`src/rtl/id_ex_stage_pkg.sv`:
```
// ---------------------------------------------------------------------------
// id_ex_stage_pkg
// Shared pipeline definitions for the decode-to-execute boundary:
//   - default datapath / control-bundle widths
//   - id_ex_packet_t, the registered ID/EX packet
//   - ID_EX_NOP, the all-zero bubble packet
//   - sat_inc32, saturating increment used by the stall counter
// ---------------------------------------------------------------------------
package id_ex_stage_pkg;

  localparam int XLEN_DEF   = 32;
  localparam int CTRL_W_DEF = 16;
  localparam int REG_IDX_W  = 5;

  typedef struct packed {
    logic                  valid;
    logic [XLEN_DEF-1:0]   pc;
    logic [XLEN_DEF-1:0]   rega;
    logic [XLEN_DEF-1:0]   regb;
    logic [REG_IDX_W-1:0]  dest;
    logic                  rd_mem;
    logic                  wr_mem;
    logic [CTRL_W_DEF-1:0] ctrl;
  } id_ex_packet_t;

  // A bubble carries no destination and no load flag, so it can never
  // trigger a hazard or be picked up by the forwarding network.
  localparam id_ex_packet_t ID_EX_NOP = '0;

  function automatic logic [31:0] sat_inc32(input logic [31:0] v);
    return (v == 32'hFFFF_FFFF) ? v : v + 32'd1;
  endfunction

endpackage

```
`src/rtl/id_ex_stage_if.sv`:
```
// ---------------------------------------------------------------------------
// id_ex_stage_if
// Bundles every non-clock/reset signal of the ID/EX boundary.
//   master : the surrounding pipeline (IF/ID, register file, forwarding unit,
//            MEM stage, EX redirect); drives inputs, observes ID/EX outputs.
//   slave  : id_ex_stage itself.
// Signals:
//   if_id_*            decoded instruction sitting in IF/ID
//   rf_rega/regb       register-file read data
//   forward_*          forwarding-unit claims and values
//   ex_mem_*           load detection for the instruction in MEM
//   mem_stall          freeze request from MEM
//   ex_take_branch     squash request from EX
//   id_ex_*            registered ID/EX packet
//   if_id_stall        combinational hold request toward fetch/decode
//   load_use_stall_cycles  saturating bubble counter
// ---------------------------------------------------------------------------
interface id_ex_stage_if #(
  parameter int XLEN   = 32,
  parameter int CTRL_W = 16
);

  logic              if_id_valid;
  logic [XLEN-1:0]   if_id_pc;
  logic [4:0]        if_id_rs1;
  logic [4:0]        if_id_rs2;
  logic [4:0]        if_id_dest_reg_idx;
  logic              if_id_rd_mem;
  logic              if_id_wr_mem;
  logic [CTRL_W-1:0] if_id_ctrl;
  logic [XLEN-1:0]   rf_rega;
  logic [XLEN-1:0]   rf_regb;
  logic              forward_rs1;
  logic              forward_rs2;
  logic [XLEN-1:0]   forward_rega_out;
  logic [XLEN-1:0]   forward_regb_out;
  logic [4:0]        ex_mem_dest_reg_idx;
  logic              ex_mem_rd_mem;
  logic              mem_stall;
  logic              ex_take_branch;

  logic              id_ex_valid;
  logic [XLEN-1:0]   id_ex_pc;
  logic [XLEN-1:0]   id_ex_rega;
  logic [XLEN-1:0]   id_ex_regb;
  logic [4:0]        id_ex_dest_reg_idx;
  logic              id_ex_rd_mem;
  logic              id_ex_wr_mem;
  logic [CTRL_W-1:0] id_ex_ctrl;
  logic              if_id_stall;
  logic [31:0]       load_use_stall_cycles;

  modport master (
    output if_id_valid, if_id_pc, if_id_rs1, if_id_rs2, if_id_dest_reg_idx,
           if_id_rd_mem, if_id_wr_mem, if_id_ctrl, rf_rega, rf_regb,
           forward_rs1, forward_rs2, forward_rega_out, forward_regb_out,
           ex_mem_dest_reg_idx, ex_mem_rd_mem, mem_stall, ex_take_branch,
    input  id_ex_valid, id_ex_pc, id_ex_rega, id_ex_regb, id_ex_dest_reg_idx,
           id_ex_rd_mem, id_ex_wr_mem, id_ex_ctrl, if_id_stall,
           load_use_stall_cycles
  );

  modport slave (
    input  if_id_valid, if_id_pc, if_id_rs1, if_id_rs2, if_id_dest_reg_idx,
           if_id_rd_mem, if_id_wr_mem, if_id_ctrl, rf_rega, rf_regb,
           forward_rs1, forward_rs2, forward_rega_out, forward_regb_out,
           ex_mem_dest_reg_idx, ex_mem_rd_mem, mem_stall, ex_take_branch,
    output id_ex_valid, id_ex_pc, id_ex_rega, id_ex_regb, id_ex_dest_reg_idx,
           id_ex_rd_mem, id_ex_wr_mem, id_ex_ctrl, if_id_stall,
           load_use_stall_cycles
  );

endinterface

```
`src/rtl/id_ex_stage_load_use_detect.sv`:
```
// ---------------------------------------------------------------------------
// load_use_detect
// Purely combinational load-use hazard compare for the instruction in decode
// against loads currently in EX (the ID/EX register) and in MEM.
// Ports:
//   if_id_valid_i        decode slot holds a real instruction
//   rs1_i, rs2_i         decode source indices
//   ex_valid_i           ID/EX holds a real instruction
//   ex_rd_mem_i, ex_dest_i   load flag / destination of the instruction in EX
//   mem_rd_mem_i, mem_dest_i load flag / destination of the instruction in MEM
//   hazard_o             decode must wait for the load data
// ---------------------------------------------------------------------------
module load_use_detect (
  input  logic       if_id_valid_i,
  input  logic [4:0] rs1_i,
  input  logic [4:0] rs2_i,
  input  logic       ex_valid_i,
  input  logic       ex_rd_mem_i,
  input  logic [4:0] ex_dest_i,
  input  logic       mem_rd_mem_i,
  input  logic [4:0] mem_dest_i,
  output logic       hazard_o
);

  logic ex_hit;
  logic mem_hit;

  // x0 is never a real producer, so a load targeting it never blocks.
  assign ex_hit  = ex_valid_i & ex_rd_mem_i & (ex_dest_i != 5'd0) &
                   ((ex_dest_i == rs1_i) | (ex_dest_i == rs2_i));
  assign mem_hit = mem_rd_mem_i & (mem_dest_i != 5'd0) &
                   ((mem_dest_i == rs1_i) | (mem_dest_i == rs2_i));

  assign hazard_o = if_id_valid_i & (ex_hit | mem_hit);

endmodule

```
`src/rtl/id_ex_stage.sv`:
```
// ---------------------------------------------------------------------------
// id_ex_stage
// Decode-to-execute pipeline register. Resolves operands from the register
// file or the forwarding network, inserts bubbles on load-use hazards while
// holding IF/ID, squashes on an EX redirect and freezes on a memory stall.
// Ports:
//   clock   pipeline clock, rising edge
//   reset   synchronous, active-high
//   bus     id_ex_stage_if.slave (all pipeline inputs and ID/EX outputs)
// Update priority per edge: reset > mem_stall hold > branch squash >
// load-use bubble > normal capture.
// ---------------------------------------------------------------------------
module id_ex_stage
  import id_ex_stage_pkg::*;
#(
  parameter int CTRL_W = CTRL_W_DEF,
  parameter int XLEN   = XLEN_DEF
) (
  input  logic          clock,
  input  logic          reset,
  id_ex_stage_if.slave  bus
);

  logic [XLEN-1:0] id_rega;
  logic [XLEN-1:0] id_regb;
  logic            load_use_hazard;

  id_ex_packet_t   pkt_d, pkt_q;
  logic [31:0]     load_use_cnt_d, load_use_cnt_q;

  assign id_rega = bus.forward_rs1 ? bus.forward_rega_out : bus.rf_rega;
  assign id_regb = bus.forward_rs2 ? bus.forward_regb_out : bus.rf_regb;

  load_use_detect u_load_use_detect (
    .if_id_valid_i (bus.if_id_valid),
    .rs1_i         (bus.if_id_rs1),
    .rs2_i         (bus.if_id_rs2),
    .ex_valid_i    (pkt_q.valid),
    .ex_rd_mem_i   (pkt_q.rd_mem),
    .ex_dest_i     (pkt_q.dest),
    .mem_rd_mem_i  (bus.ex_mem_rd_mem),
    .mem_dest_i    (bus.ex_mem_dest_reg_idx),
    .hazard_o      (load_use_hazard)
  );

  always_comb begin
    pkt_d          = pkt_q;
    load_use_cnt_d = load_use_cnt_q;
    // Under mem_stall everything holds; EX keeps presenting ex_take_branch
    // until the stall releases, so ignoring it here loses nothing.
    if (!bus.mem_stall) begin
      if (bus.ex_take_branch) begin
        pkt_d = ID_EX_NOP;
      end else if (load_use_hazard) begin
        pkt_d          = ID_EX_NOP;
        load_use_cnt_d = sat_inc32(load_use_cnt_q);
      end else begin
        pkt_d.valid  = bus.if_id_valid;
        pkt_d.pc     = bus.if_id_pc;
        pkt_d.rega   = id_rega;
        pkt_d.regb   = id_regb;
        pkt_d.ctrl   = bus.if_id_ctrl[CTRL_W-1:0];
        // An empty slot must not look like a load or a producer downstream.
        pkt_d.dest   = bus.if_id_valid ? bus.if_id_dest_reg_idx : 5'd0;
        pkt_d.rd_mem = bus.if_id_valid & bus.if_id_rd_mem;
        pkt_d.wr_mem = bus.if_id_valid & bus.if_id_wr_mem;
      end
    end
  end

  always_ff @(posedge clock) begin
    if (reset) begin
      pkt_q          <= ID_EX_NOP;
      load_use_cnt_q <= '0;
    end else begin
      pkt_q          <= pkt_d;
      load_use_cnt_q <= load_use_cnt_d;
    end
  end

  // A squash makes the younger instruction irrelevant, so the hazard must not
  // hold fetch in that cycle.
  assign bus.if_id_stall = bus.mem_stall | (load_use_hazard & ~bus.ex_take_branch);

  assign bus.id_ex_valid           = pkt_q.valid;
  assign bus.id_ex_pc              = pkt_q.pc;
  assign bus.id_ex_rega            = pkt_q.rega;
  assign bus.id_ex_regb            = pkt_q.regb;
  assign bus.id_ex_dest_reg_idx    = pkt_q.dest;
  assign bus.id_ex_rd_mem          = pkt_q.rd_mem;
  assign bus.id_ex_wr_mem          = pkt_q.wr_mem;
  assign bus.id_ex_ctrl            = pkt_q.ctrl;
  assign bus.load_use_stall_cycles = load_use_cnt_q;

endmodule

```
`src/flat_wrapper.sv`:
```
// flat-port wrapper written by rule: the top's interface ports become plain ports
module id_ex_stage_flat import id_ex_stage_pkg::*;
#(
  parameter int CTRL_W = CTRL_W_DEF,
  parameter int XLEN   = XLEN_DEF
)
  (clock, reset, bus_if_id_valid, bus_if_id_pc, bus_if_id_rs1, bus_if_id_rs2, bus_if_id_dest_reg_idx, bus_if_id_rd_mem, bus_if_id_wr_mem, bus_if_id_ctrl, bus_rf_rega, bus_rf_regb, bus_forward_rs1, bus_forward_rs2, bus_forward_rega_out, bus_forward_regb_out, bus_ex_mem_dest_reg_idx, bus_ex_mem_rd_mem, bus_mem_stall, bus_ex_take_branch, bus_id_ex_valid, bus_id_ex_pc, bus_id_ex_rega, bus_id_ex_regb, bus_id_ex_dest_reg_idx, bus_id_ex_rd_mem, bus_id_ex_wr_mem, bus_id_ex_ctrl, bus_if_id_stall, bus_load_use_stall_cycles);
  id_ex_stage_if #(.XLEN(XLEN), .CTRL_W(CTRL_W)) bus_i ();
  input  logic clock;
  input  logic reset;
  input wire logic [$bits(bus_i.if_id_valid)-1:0] bus_if_id_valid;
  input wire logic [$bits(bus_i.if_id_pc)-1:0] bus_if_id_pc;
  input wire logic [$bits(bus_i.if_id_rs1)-1:0] bus_if_id_rs1;
  input wire logic [$bits(bus_i.if_id_rs2)-1:0] bus_if_id_rs2;
  input wire logic [$bits(bus_i.if_id_dest_reg_idx)-1:0] bus_if_id_dest_reg_idx;
  input wire logic [$bits(bus_i.if_id_rd_mem)-1:0] bus_if_id_rd_mem;
  input wire logic [$bits(bus_i.if_id_wr_mem)-1:0] bus_if_id_wr_mem;
  input wire logic [$bits(bus_i.if_id_ctrl)-1:0] bus_if_id_ctrl;
  input wire logic [$bits(bus_i.rf_rega)-1:0] bus_rf_rega;
  input wire logic [$bits(bus_i.rf_regb)-1:0] bus_rf_regb;
  input wire logic [$bits(bus_i.forward_rs1)-1:0] bus_forward_rs1;
  input wire logic [$bits(bus_i.forward_rs2)-1:0] bus_forward_rs2;
  input wire logic [$bits(bus_i.forward_rega_out)-1:0] bus_forward_rega_out;
  input wire logic [$bits(bus_i.forward_regb_out)-1:0] bus_forward_regb_out;
  input wire logic [$bits(bus_i.ex_mem_dest_reg_idx)-1:0] bus_ex_mem_dest_reg_idx;
  input wire logic [$bits(bus_i.ex_mem_rd_mem)-1:0] bus_ex_mem_rd_mem;
  input wire logic [$bits(bus_i.mem_stall)-1:0] bus_mem_stall;
  input wire logic [$bits(bus_i.ex_take_branch)-1:0] bus_ex_take_branch;
  output wire logic [$bits(bus_i.id_ex_valid)-1:0] bus_id_ex_valid;
  output wire logic [$bits(bus_i.id_ex_pc)-1:0] bus_id_ex_pc;
  output wire logic [$bits(bus_i.id_ex_rega)-1:0] bus_id_ex_rega;
  output wire logic [$bits(bus_i.id_ex_regb)-1:0] bus_id_ex_regb;
  output wire logic [$bits(bus_i.id_ex_dest_reg_idx)-1:0] bus_id_ex_dest_reg_idx;
  output wire logic [$bits(bus_i.id_ex_rd_mem)-1:0] bus_id_ex_rd_mem;
  output wire logic [$bits(bus_i.id_ex_wr_mem)-1:0] bus_id_ex_wr_mem;
  output wire logic [$bits(bus_i.id_ex_ctrl)-1:0] bus_id_ex_ctrl;
  output wire logic [$bits(bus_i.if_id_stall)-1:0] bus_if_id_stall;
  output wire logic [$bits(bus_i.load_use_stall_cycles)-1:0] bus_load_use_stall_cycles;
  assign bus_i.if_id_valid = bus_if_id_valid;
  assign bus_i.if_id_pc = bus_if_id_pc;
  assign bus_i.if_id_rs1 = bus_if_id_rs1;
  assign bus_i.if_id_rs2 = bus_if_id_rs2;
  assign bus_i.if_id_dest_reg_idx = bus_if_id_dest_reg_idx;
  assign bus_i.if_id_rd_mem = bus_if_id_rd_mem;
  assign bus_i.if_id_wr_mem = bus_if_id_wr_mem;
  assign bus_i.if_id_ctrl = bus_if_id_ctrl;
  assign bus_i.rf_rega = bus_rf_rega;
  assign bus_i.rf_regb = bus_rf_regb;
  assign bus_i.forward_rs1 = bus_forward_rs1;
  assign bus_i.forward_rs2 = bus_forward_rs2;
  assign bus_i.forward_rega_out = bus_forward_rega_out;
  assign bus_i.forward_regb_out = bus_forward_regb_out;
  assign bus_i.ex_mem_dest_reg_idx = bus_ex_mem_dest_reg_idx;
  assign bus_i.ex_mem_rd_mem = bus_ex_mem_rd_mem;
  assign bus_i.mem_stall = bus_mem_stall;
  assign bus_i.ex_take_branch = bus_ex_take_branch;
  assign bus_id_ex_valid = bus_i.id_ex_valid;
  assign bus_id_ex_pc = bus_i.id_ex_pc;
  assign bus_id_ex_rega = bus_i.id_ex_rega;
  assign bus_id_ex_regb = bus_i.id_ex_regb;
  assign bus_id_ex_dest_reg_idx = bus_i.id_ex_dest_reg_idx;
  assign bus_id_ex_rd_mem = bus_i.id_ex_rd_mem;
  assign bus_id_ex_wr_mem = bus_i.id_ex_wr_mem;
  assign bus_id_ex_ctrl = bus_i.id_ex_ctrl;
  assign bus_if_id_stall = bus_i.if_id_stall;
  assign bus_load_use_stall_cycles = bus_i.load_use_stall_cycles;
  id_ex_stage #(.CTRL_W(CTRL_W), .XLEN(XLEN)) u_core (.clock(clock), .reset(reset), .bus(bus_i));
endmodule
```
`config.mk`:
```
export PLATFORM = ihp-sg13g2
export DESIGN_NAME = id_ex_stage_flat
export DESIGN_NICKNAME = d
export VERILOG_FILES = /design/src/rtl/id_ex_stage_pkg.sv /design/src/rtl/id_ex_stage_if.sv /design/src/rtl/id_ex_stage_load_use_detect.sv /design/src/rtl/id_ex_stage.sv /design/src/flat_wrapper.sv
export SDC_FILE = /design/constraint.sdc
export NUM_CORES = 1
export LEC_CHECK = 0
export BUFFER_PORTS_ARGS = -buffer_cell sg13g2_buf_2
export CELL_PAD_IN_SITES_DETAIL_PLACEMENT = 1
export CELL_PAD_IN_SITES_GLOBAL_PLACEMENT = 2
export CORE_MARGIN = 30
export CORE_UTILIZATION = 28
export DETAILED_ROUTE_END_ITERATION = 10
export MAX_ROUTING_LAYER = Metal4
export PLACE_DENSITY_LB_ADDON = 0.1
export SLEW_MARGIN = 10
export SYNTH_ARGS = -nofsm -noshare
export SYNTH_HDL_FRONTEND = slang
export SYNTH_HIERARCHICAL = 1
export SYNTH_SLANG_ARGS = --single-unit
```
`constraint.sdc`:
```
create_clock -name clock -period 1.8 [get_ports clock]
set_input_delay 0.54 -clock clock [delete_from_list [all_inputs] [get_ports clock]]
set_output_delay 0.54 -clock clock [all_outputs]
set_load 0.03 [all_outputs]
```
==> reports/metrics.yaml, run 1 <==
outcome: "complete, but fails checks"
violations: "max-fanout violations, negative setup slack"
worstSkewPairLatency_ns: 0.37
r2r_cells: 12
synth.area.mux_share_pct: 9.68
area_delta_synth_final_pct: 49.4
netlist_instances: 732
grt_max_degree: 17
ctsHoldBuffers: 0
syn_area_per_cell_um2: 18.5
cap_viol_max_count: 0
ir_worst_vdd_mv: 6.59
synthTopCellsByArea: "dfrbpq_1 55%, mux2_1 9.7%, a22oi_1 9.6%"
fin_skew_ns: 0.00584
cp.required_ns: 1.26
worstSetupPathType: "input pin to primary output"
rsz0062_at_grt: "true"
rr_startpoint: "u_core/bus.id_ex_dest_reg_idx[0]"
grt_remaining_overflow: 0
drive_gt1_share_pct: 34.3
grt_pass1_wl_um: 63000
first_pass_iters: 4
endpoint_kind: "primary output"
core_um2: 48100
fp.dieH_um: 280
fmax_mhz: 510
hp-start: "u_core/bus.load_use_stall_cycles[5]"
ys_seq_area_share_pct: 55.2
dieArea_um2: 78200
fin_crit_ns: 1.96
worstMarginPinSlew_ns: 0.225
wl_metal3_um: 20700
synthSimpleGateAreaFrac_pct: 16.7
ys_seq_elements: 152
root_buffer: "buf_8"
power_mw: 9.37
hold_viol: 0
synth_comb_area_leader: "simple AND/OR/NAND/NOR gates"
synth_xor_area_share_pct: 2.58
routed_wl_um: 44700
cts_buffers: 49
final_common_cell: "buf_2"
slew_violations: 0
drt_iter0_markers: 282
synth_top_area_share_pct: 55.2
whs_ns: 0.306
io_pins: 359
ys.warnings.count: 5
route.metal4.wl_um: 535
nNetsFinal: 1560
die_x_um: 280
path_clk_slew_ns: 0.03
antenna_found_initial: 0
hpwl_um: 37400
max_slew_margin_pct: 91.0
n_antenna_cell: 0
drc: 0
tns_ns: -0.159
layout.cells.non_filler: 1360
viasPerCell: 5.29
worstPathArrival_ns: 1.42
setup_viol: 1
synth_compound_area_share_pct: 12.0
clock_sinks: 152
htreeDepth: 5
utilization_pct: 41.9
fin_area_um2: 20200
tapCellCount: 0
wl_metal2_um: 23500
max-clock-path-buffers: 3
setup_slack_ns: -0.159
track_usage_pct: 10.1
routed-via-count: 7200
grt_pass1_vias: 8096
cp-start-kind: "input pin"
placementRows: 58
yosys.area.top_type: "dfrbpq_1"
place_inst: 1291
dp_slack_ns: -0.324
reg2reg_setup_slack_ns: 0.09
drv_fanout: 1
port-buffer-count: 358
worst_hold_path.num_cells: 2
ant_nets: 0
hp-class: "flop to flop"
gp_congestion: 0.737
hold_path_end: "u_core/bus.load_use_stall_cycles[5]"
crit_fanout: 3
wl_per_cell_um: 32.9
place_area_um2: 18400
p_leak_nw: 1760
p_per_area_nw_per_um2: 465
most-common-layout-cells: "370 x buf_2, 152 x tiehi, 147 x dfrbpq_1"
worstReg2RegEnd: "u_core/bus.load_use_stall_cycles[31]"
routed.top_layer: "Metal4"
period_share_pct: 109
synth_area_um2: 13500
cts_tree: "done"
synthDistinctLibCells: 33
start_util_pct: 28.1
[cells in the mapped netlist]
cell type and instances:
a21oi_2 2, nand3b_1 2, tiehi 1, o21ai_1 12
inv_1 8, nor4_1 6, buf_2 5, nor2b_1 11
nand4_1 8, buf_1 58, buf_4 1, a21oi_1 18
xnor2_1 12, xor2_1 12, nor3_2 6, nor4_2 2
dfrbpq_1 152, and4_1 7, nand2_1 12, nand2b_1 4
or2_1 3, mux2_1 72, nor2_1 141, a221oi_1 1
nor3_1 14, nor2_2 1, nand3_1 17, a22oi_1 120
or3_1 7, and3_1 3, and4_2 1, and3_2 1
and2_1 12
[worst max-delay path, stage by stage]
cell and delay, ns:
buf_2 0.08, xor2_1 0.11, nor3_2 0.11, nand3_1 0.09, a21oi_1 0.09, or2_2 0.11
nand2b_1 0.07, buf_1 0.07, nand2b_1 0.05, buf_8 0.09
[timing repair]
item                                    CTS  global route
pin swaps                                 7            10
endpoints found under the setup margin    1            37
gates cloned                              0             0
gates resized for setup                  16             8
setup buffers                            10             8
[routing by layer]
layer,track usage [%],up-vias
Metal1,-,3859
Metal2,17.4,3294
Metal3,12.2,47
Metal4,0.199,0
Metal5,-,-
[state kept, by name, summed over array words and instances (netlist names)]
name and cells:
u_core/bus.id_ex_rd_mem 1, u_core/bus.id_ex_regb 32, u_core/bus.id_ex_valid 1, u_core/bus.id_ex_dest_reg_idx 5
u_core/bus.id_ex_rega 32, u_core/bus.id_ex_wr_mem 1, u_core/bus.id_ex_ctrl 16, u_core/bus.load_use_stall_cycles 32
u_core/bus.id_ex_pc 32
[area by class of cell]
class / count / area, um2
Clock buffer: 49 / 1500
Clock inverter: 8 / 43.5
Fill cell: 3345 / 27900
Inverter: 8 / 43.5
Multi-Input combinational cell: 507 / 5610
Sequential cell: 152 / 7460
Tie cell: 152 / 1100
Timing Repair Buffer: 484 / 4420
[logic make-up (layout without fill, tap and decap cells)]
kind of cell    count (synthesis)  count (layout)
compound gates                153             153
buf+inv                        72             549
other cells                     1             152
xor+xnor                       24              24
simple gates                  258             258
mux                            72              72
flops                         152             152
[worst max path at each step]
stage                                     startpoint                              endpoint  depth (start not counted)
floorplan                           bus_if_id_rs1[0]  u_core/bus.load_use_stall_cycles[13]                         10
global placement                    bus_if_id_rs1[0]                       bus_if_id_stall                         10
detailed placement                  bus_if_id_rs1[0]                       bus_if_id_stall                         10
CTS                 u_core/bus.id_ex_dest_reg_idx[1]                       bus_if_id_stall                          8
global route        u_core/bus.id_ex_dest_reg_idx[0]                       bus_if_id_stall                          9
finish                    bus_ex_mem_dest_reg_idx[0]                       bus_if_id_stall                         10
[power breakdown]
group | total, mW | switching (mW) | internal [mW]
clock network | 3.86 | 1.21 | 2.65
logic | 0.776 | 0.425 | 0.351
registers | 4.74 | 0.0340 | 4.70
total | 9.37 | 1.67 | 7.70
Note: power is estimated with default switching activity, not from simulation.
==> inputs of run 2 (changes only) <==
- TNS_END_PERCENT: not set -> 30
==> run 2 against run 1 <==
Compared with the run above:
- non-clock buffer count down 3
- the run still ends with max-fanout violations, negative setup slack unresolved
- worst hold slack better by 0.0092 ns
- clock skew up 0.0020 ns
- critical endpoint unchanged
- sequential share of layout area down 0.22 points
- final cell count down 0.22%
- wire length up 2.1%
- largest cell class unchanged
- sequential power about the same
==> reports/metrics.yaml, run 2 (synthesis gave the netlist of run 1 again) <==
fin_crit_ns: 1.99  # +0.0310 ns
worstSkewPairLatency_ns: 0.37  # about the same
first_pass_iters: 4  # unchanged
violations: "max-fanout violations, negative setup slack"
p_per_area_nw_per_um2: 463  # -0.34%
cap_viol_max_count: 0  # unchanged
cts_tree: "done"
cp-start-kind: "input pin"
htreeDepth: 5  # unchanged
hp-class: "flop to flop"
wl_per_cell_um: 33.7  # +2.3%
grt_pass1_vias: 8008  # -1.1%
worstMarginPinSlew_ns: 0.218  # -0.00796 ns
fmax_mhz: 502  # -1.6%
ir_worst_vdd_mv: 11.0  # +67%
crit_fanout: 2  # -1
core_um2: 48100  # unchanged
dieArea_um2: 78200  # unchanged
gp_congestion: 0.733  # -0.54%
cp.required_ns: 1.26  # about the same
most-common-layout-cells: "367 x buf_2, 152 x tiehi, 147 x dfrbpq_1"
port-buffer-count: 358  # unchanged
grt_remaining_overflow: 0  # unchanged
fin_skew_ns: 0.00779  # +0.00196 ns
grt_max_degree: 17  # unchanged
clock_sinks: 152  # unchanged
viasPerCell: 5.25  # -0.91%
routed-via-count: 7119  # -1.1%
placementRows: 58  # unchanged
wl_metal2_um: 24600  # +4.6%
nNetsFinal: 1557  # -0.19%
track_usage_pct: 10.3  # +0.19 points
ctsHoldBuffers: 0  # unchanged
num-fill-cells: 3347  # +0.060%
max_slew_margin_pct: 91.3  # +0.32 points
io_pins: 359  # unchanged
hold_viol: 0  # unchanged
die_x_um: 280  # unchanged
wl_metal3_um: 20500  # -0.70%
slew_violations: 0  # unchanged
worstPathArrival_ns: 1.45  # +0.03 ns
worstSetupPathType: "input pin to primary output"
drv_fanout: 1  # unchanged
max-clock-path-buffers: 3  # unchanged
ant_nets: 0  # unchanged
route.metal4.wl_um: 529  # -1.1%
path_clk_slew_ns: 0.03  # about the same
n_antenna_cell: 0  # unchanged
outcome: "complete, but fails checks"
dp_slack_ns: -0.376  # -0.0525 ns
whs_ns: 0.315  # +0.00918 ns
rsz0062_at_grt: "true"
area_delta_synth_final_pct: 50.3
fp.dieH_um: 280  # unchanged
routed_wl_um: 45700  # +2.1%
root_buffer: "buf_8"
grt_pass1_wl_um: 63600  # +1.0%
drive_gt1_share_pct: 34.4  # +0.15 points
tapCellCount: 0  # unchanged
setup_viol: 1  # unchanged
hpwl_um: 38600  # +3.1%
drc: 0  # unchanged
antenna_found_initial: 0  # unchanged
drt_iter0_markers: 259  # -8.2%
setup_slack_ns: -0.190  # -0.0310 ns
start_util_pct: 28.1  # unchanged
period_share_pct: 111  # +1.7 points
cts_buffers: 49  # unchanged
endpoint_kind: "primary output"
p_leak_nw: 1760  # -0.15%
final_common_cell: "buf_2"
[run 2: layout make-up]
cell class	instances	area, um2	share of cell area, %
clock inverters	8	43.5	0.215
inverters	8	43.5	0.215
flip-flops and latches	152	7460	36.7
tie cells	152	1100	5.44
repair buffers	481	4580	22.6
multi-input cells	507	5570	27.4
clock buffers	49	1500	7.41
[run 2: routing by layer]
metal	vias to the layer above	track usage (%)	share of wire (%)
Metal5	-	-	0
Metal4	0	0.0498	1.2
Metal3	32	12.1	45
Metal2	3249	18.3	54
Metal1	3838	-	-
[run 2: through the flow]
stage               instance area, um2  utilization (%)  std cells  TNS [ns]  total power [mW]
floorplan                        14600                -        883    -0.136              5.16
global placement                 18600             38.7       1292    -18.55              5.57
detailed placement               18600             38.7       1293    -23.50              5.58
CTS                              20200             42.1       1354    -0.193              9.50
global route                     20300             42.2       1357    -0.832              9.74
finish                           20300             42.2       1357    -0.190              9.40
[run 2: what timing repair did]
| action | CTS | global route |
|---|---|---|
| pin swaps | 3 | 2 |
| setup endpoints to repair | 5 | 36 |
| cloned | 0 | 0 |
| resized for setup | 10 | 6 |
| setup buffers | 4 | 3 |
[run 2: worst paths after layout]
kind / cells after the start / to / slack (ns) / from
setup / recovery: 10 / bus_if_id_stall / -0.19 / bus_if_id_rs1[0]
hold / removal: 2 / u_core/bus.load_use_stall_cycles[29] / 0.32 / u_core/bus.load_use_stall_cycles[29]
setup reg to reg: 11 / u_core/bus.load_use_stall_cycles[22] / 0.11 / u_core/bus.id_ex_dest_reg_idx[0]
hold reg to reg: 2 / u_core/bus.load_use_stall_cycles[29] / 0.32 / u_core/bus.load_use_stall_cycles[29]
[run 2: where the power goes]
part,internal [mW],total [mW],switching [mW]
Combinational,0.373,0.807,0.434
Clock,2.65,3.86,1.21
Sequential,4.70,4.74,0.0342
[run 2: critical path, stage by stage]
cell and delay [ns]:
buf_2 0.07, xor2_1 0.11, nor3_2 0.11, nand3_1 0.11, a21oi_1 0.09, or2_2 0.12
nand2b_1 0.07, buf_1 0.07, nand2b_1 0.06, buf_8 0.09
==> inputs of run 3 (changes only) <==
--- a/config.mk
+++ b/config.mk
@@ -7,7 +7,7 @@
 export LEC_CHECK = 0
 export BUFFER_PORTS_ARGS = -buffer_cell sg13g2_buf_2
+export CAP_MARGIN = 20
 export CELL_PAD_IN_SITES_DETAIL_PLACEMENT = 1
 export CELL_PAD_IN_SITES_GLOBAL_PLACEMENT = 2
-export CORE_MARGIN = 30
 export CORE_UTILIZATION = 28
 export DETAILED_ROUTE_END_ITERATION = 10
==> constraint.sdc (replaced) <==
create_clock -name clock -period 1.8 [get_ports clock]
set_input_delay 0.18 -clock clock [delete_from_list [all_inputs] [get_ports clock]]
set_output_delay 0.18 -clock clock [all_outputs]
set_load 0.03 [all_outputs]
==> run 3 against run 2 <==
Compared with the run above:
- the flow finishes with violations (max-fanout violations)
- die area down 17%
- core utilization up 1.2 points
- critical path depth up 1
- highest routed layer unchanged
- sequential share of layout area down 0.42 points
- register-to-register slack better by 0.04 ns
- wire length down 10%
- largest cell class unchanged
==> reports/metrics.yaml, run 3 (synthesis gave the netlist of run 1 again) <==
dp_slack_ns: 0.00820  # +0.384 ns
p_per_area_nw_per_um2: 458  # -1.1%
first_pass_iters: 4  # unchanged
crit_fanout: 7  # +5
io_pins: 359  # unchanged
rr_startpoint: "u_core/bus.id_ex_dest_reg_idx[4]"
fin_skew_ns: 0.00512  # -0.00267 ns
crit_end: "u_core/bus.load_use_stall_cycles[22]"
wl_metal2_um: 21700  # -12%
die_x_um: 255  # -8.9%
max_slew_margin_pct: 85.5  # -5.8 points
p_leak_nw: 1700  # -3.5%
grt_pass1_vias: 8234  # +2.8%
start_util_pct: 28.6  # +0.49 points
routed_wl_um: 41100  # -10%
wl_metal3_um: 19000  # -7.3%
slew_violations: 0  # unchanged
antenna_found_initial: 0  # unchanged
multi_input_comb_area_um2: 5540  # -0.42%
regArea_um2: 7450  # about the same
drv_fanout: 1  # unchanged
r2r_cells: 11  # unchanged
power_mw: 9.41  # about the same
routed-via-count: 7259  # +2.0%
switchingPower_mw: 1.67  # -0.55%
endpoint_kind: "flop"
worstSkewPairLatency_ns: 0.37  # about the same
drive_gt1_share_pct: 32.5  # -1.9 points
core_um2: 47300  # -1.7%
switching_share_pct: 17.7  # -0.11 points
cts_buffers: 49  # unchanged
num-fill-cells: 3285  # -1.9%
reg2reg_setup_slack_ns: 0.15  # +0.04 ns
cts_tree: "done"
worstMarginPinSlew_ns: 0.363  # +0.146 ns
ir_worst_vdd_mv: 10.6  # -4.0%
root_buffer: "buf_8"
crit_path_start: "u_core/bus.id_ex_dest_reg_idx[4]"
grt_max_degree: 17  # unchanged
cp-start-kind: "flop"
viasPerCell: 5.28  # +0.56%
setup_viol: 0  # -1
fmax_mhz: 604  # +20%
worstReg2RegEnd: "u_core/bus.load_use_stall_cycles[22]"
hp-class: "input pin to flop"
area_delta_synth_final_pct: 51.9
track_usage_pct: 11.4  # +1.1 points
path_clk_slew_ns: 0.03  # about the same
grt_remaining_overflow: 0  # unchanged
hpwl_um: 33600  # -13%
drc: 0  # unchanged
drt_iter0_markers: 283  # +9.3%
cp.required_ns: 2.05  # +0.79 ns
hold_viol: 0  # unchanged
combPwrFrac_pct: 8.7  # about the same
clock_sinks: 152  # unchanged
worstPathArrival_ns: 1.90  # +0.45 ns
placementRows: 57  # -1.7%
dieArea_um2: 64800  # -17%
tapCellCount: 0  # unchanged
worstSetupPathType: "flop to flop"
gp_congestion: 0.670  # -8.7%
final_common_cell: "buf_2"
route.metal4.wl_um: 375  # -29%
max-clock-path-buffers: 3  # unchanged
nNetsFinal: 1576  # +1.2%
outcome: "complete, but fails checks"
fp.dieH_um: 255  # -8.9%
p_seq_share_pct: 50.4  # about the same
p_int_mw: 7.74  # +0.18%
n_antenna_cell: 0  # unchanged
htreeDepth: 5  # unchanged
most-common-layout-cells: "371 x buf_2, 152 x tiehi, 149 x dfrbpq_1"
cap_viol_max_count: 0  # unchanged
ant_nets: 0  # unchanged
violations: "max-fanout violations"
p_clk_share_pct: 41.0  # about the same
fin_crit_ns: 1.65  # -0.336 ns
grt_pass1_wl_um: 61100  # -3.9%
port-buffer-count: 358  # unchanged
wl_per_cell_um: 29.9  # -11%
setup_slack_ns: 0.145  # +0.336 ns
period_share_pct: 91.9  # -19 points
[run 3: critical path, stage by stage, from the launching register on]
cell      delay, ns
dfrbpq_1       0.21
xor2_1         0.12
nor3_2         0.10
nand3_1        0.08
a21oi_1        0.10
or2_2          0.14
buf_1          0.09
and4_1         0.18
nand4_1        0.13
buf_4          0.12
nor2_1         0.09
mux2_1         0.17
[run 3: what timing repair did]
item	in CTS	in global routing
gates resized for setup	0	7
endpoints found under the setup margin	0	86
hold endpoints to repair	47	0
setup buffers	0	4
hold buffers	47	0
[run 3: through the flow]
| stage | std cells | util (%) | TNS (ns) | area (um2) | hold WS, ns |
|---|---|---|---|---|---|
| floorplan | 883 | - | 0 | 14600 | 0.304 |
| global placement | 1268 | 38.4 | 0 | 18200 | 0.315 |
| detailed placement | 1268 | 38.4 | 0 | 18200 | 0.317 |
| CTS | 1372 | 43.3 | 0 | 20500 | 0.00213 |
| global route | 1376 | 43.4 | -0.00248 | 20500 | 0.000196 |
| finish | 1376 | 43.4 | 0 | 20500 | 0.0164 |
[run 3: power by group through the flow]
stage	Clock [mW]	Combinational, mW	Sequential [mW]
after floorplan	0	0.294	4.86
after global placement	0	0.750	4.77
after detailed placement	0	0.749	4.78
after CTS	3.93	0.819	4.74
after global routing	4.11	0.892	4.74
final	3.85	0.816	4.74
[run 3: how the worst min path moves through the flow]
stage	startpoint	to	slack (ns)	depth (start not counted)
final	bus_if_id_wr_mem	u_core/bus.id_ex_wr_mem	0.02	3
after global placement	u_core/bus.id_ex_regb[11]	u_core/bus.id_ex_regb[11]	0.32	2
after CTS	bus_if_id_wr_mem	u_core/bus.id_ex_wr_mem	0.002	3
after detailed placement	u_core/bus.load_use_stall_cycles[29]	u_core/bus.load_use_stall_cycles[29]	0.32	2
after global routing	bus_if_id_pc[9]	u_core/bus.id_ex_pc[9]	0.0002	3
after floorplan	bus_if_id_ctrl[0]	u_core/bus.id_ex_ctrl[0]	0.30	2
[run 3: metal layers]
layer	GRT usage, %	share of wire, %	vias up
Metal1	-	-	3873
Metal2	19.7	53	3354
Metal3	13.7	46	32
Metal4	0.0667	0.91	0
Metal5	-	0	-
[run 3: cell type report]
type / instances / share of cell area (%)
inverter: 8 / 0.212
tie: 152 / 5.38
clock inverter: 8 / 0.212
sequential: 152 / 36.3
multi-input combinational: 507 / 27.0
timing repair buffer: 500 / 23.5
clock buffer: 49 / 7.33
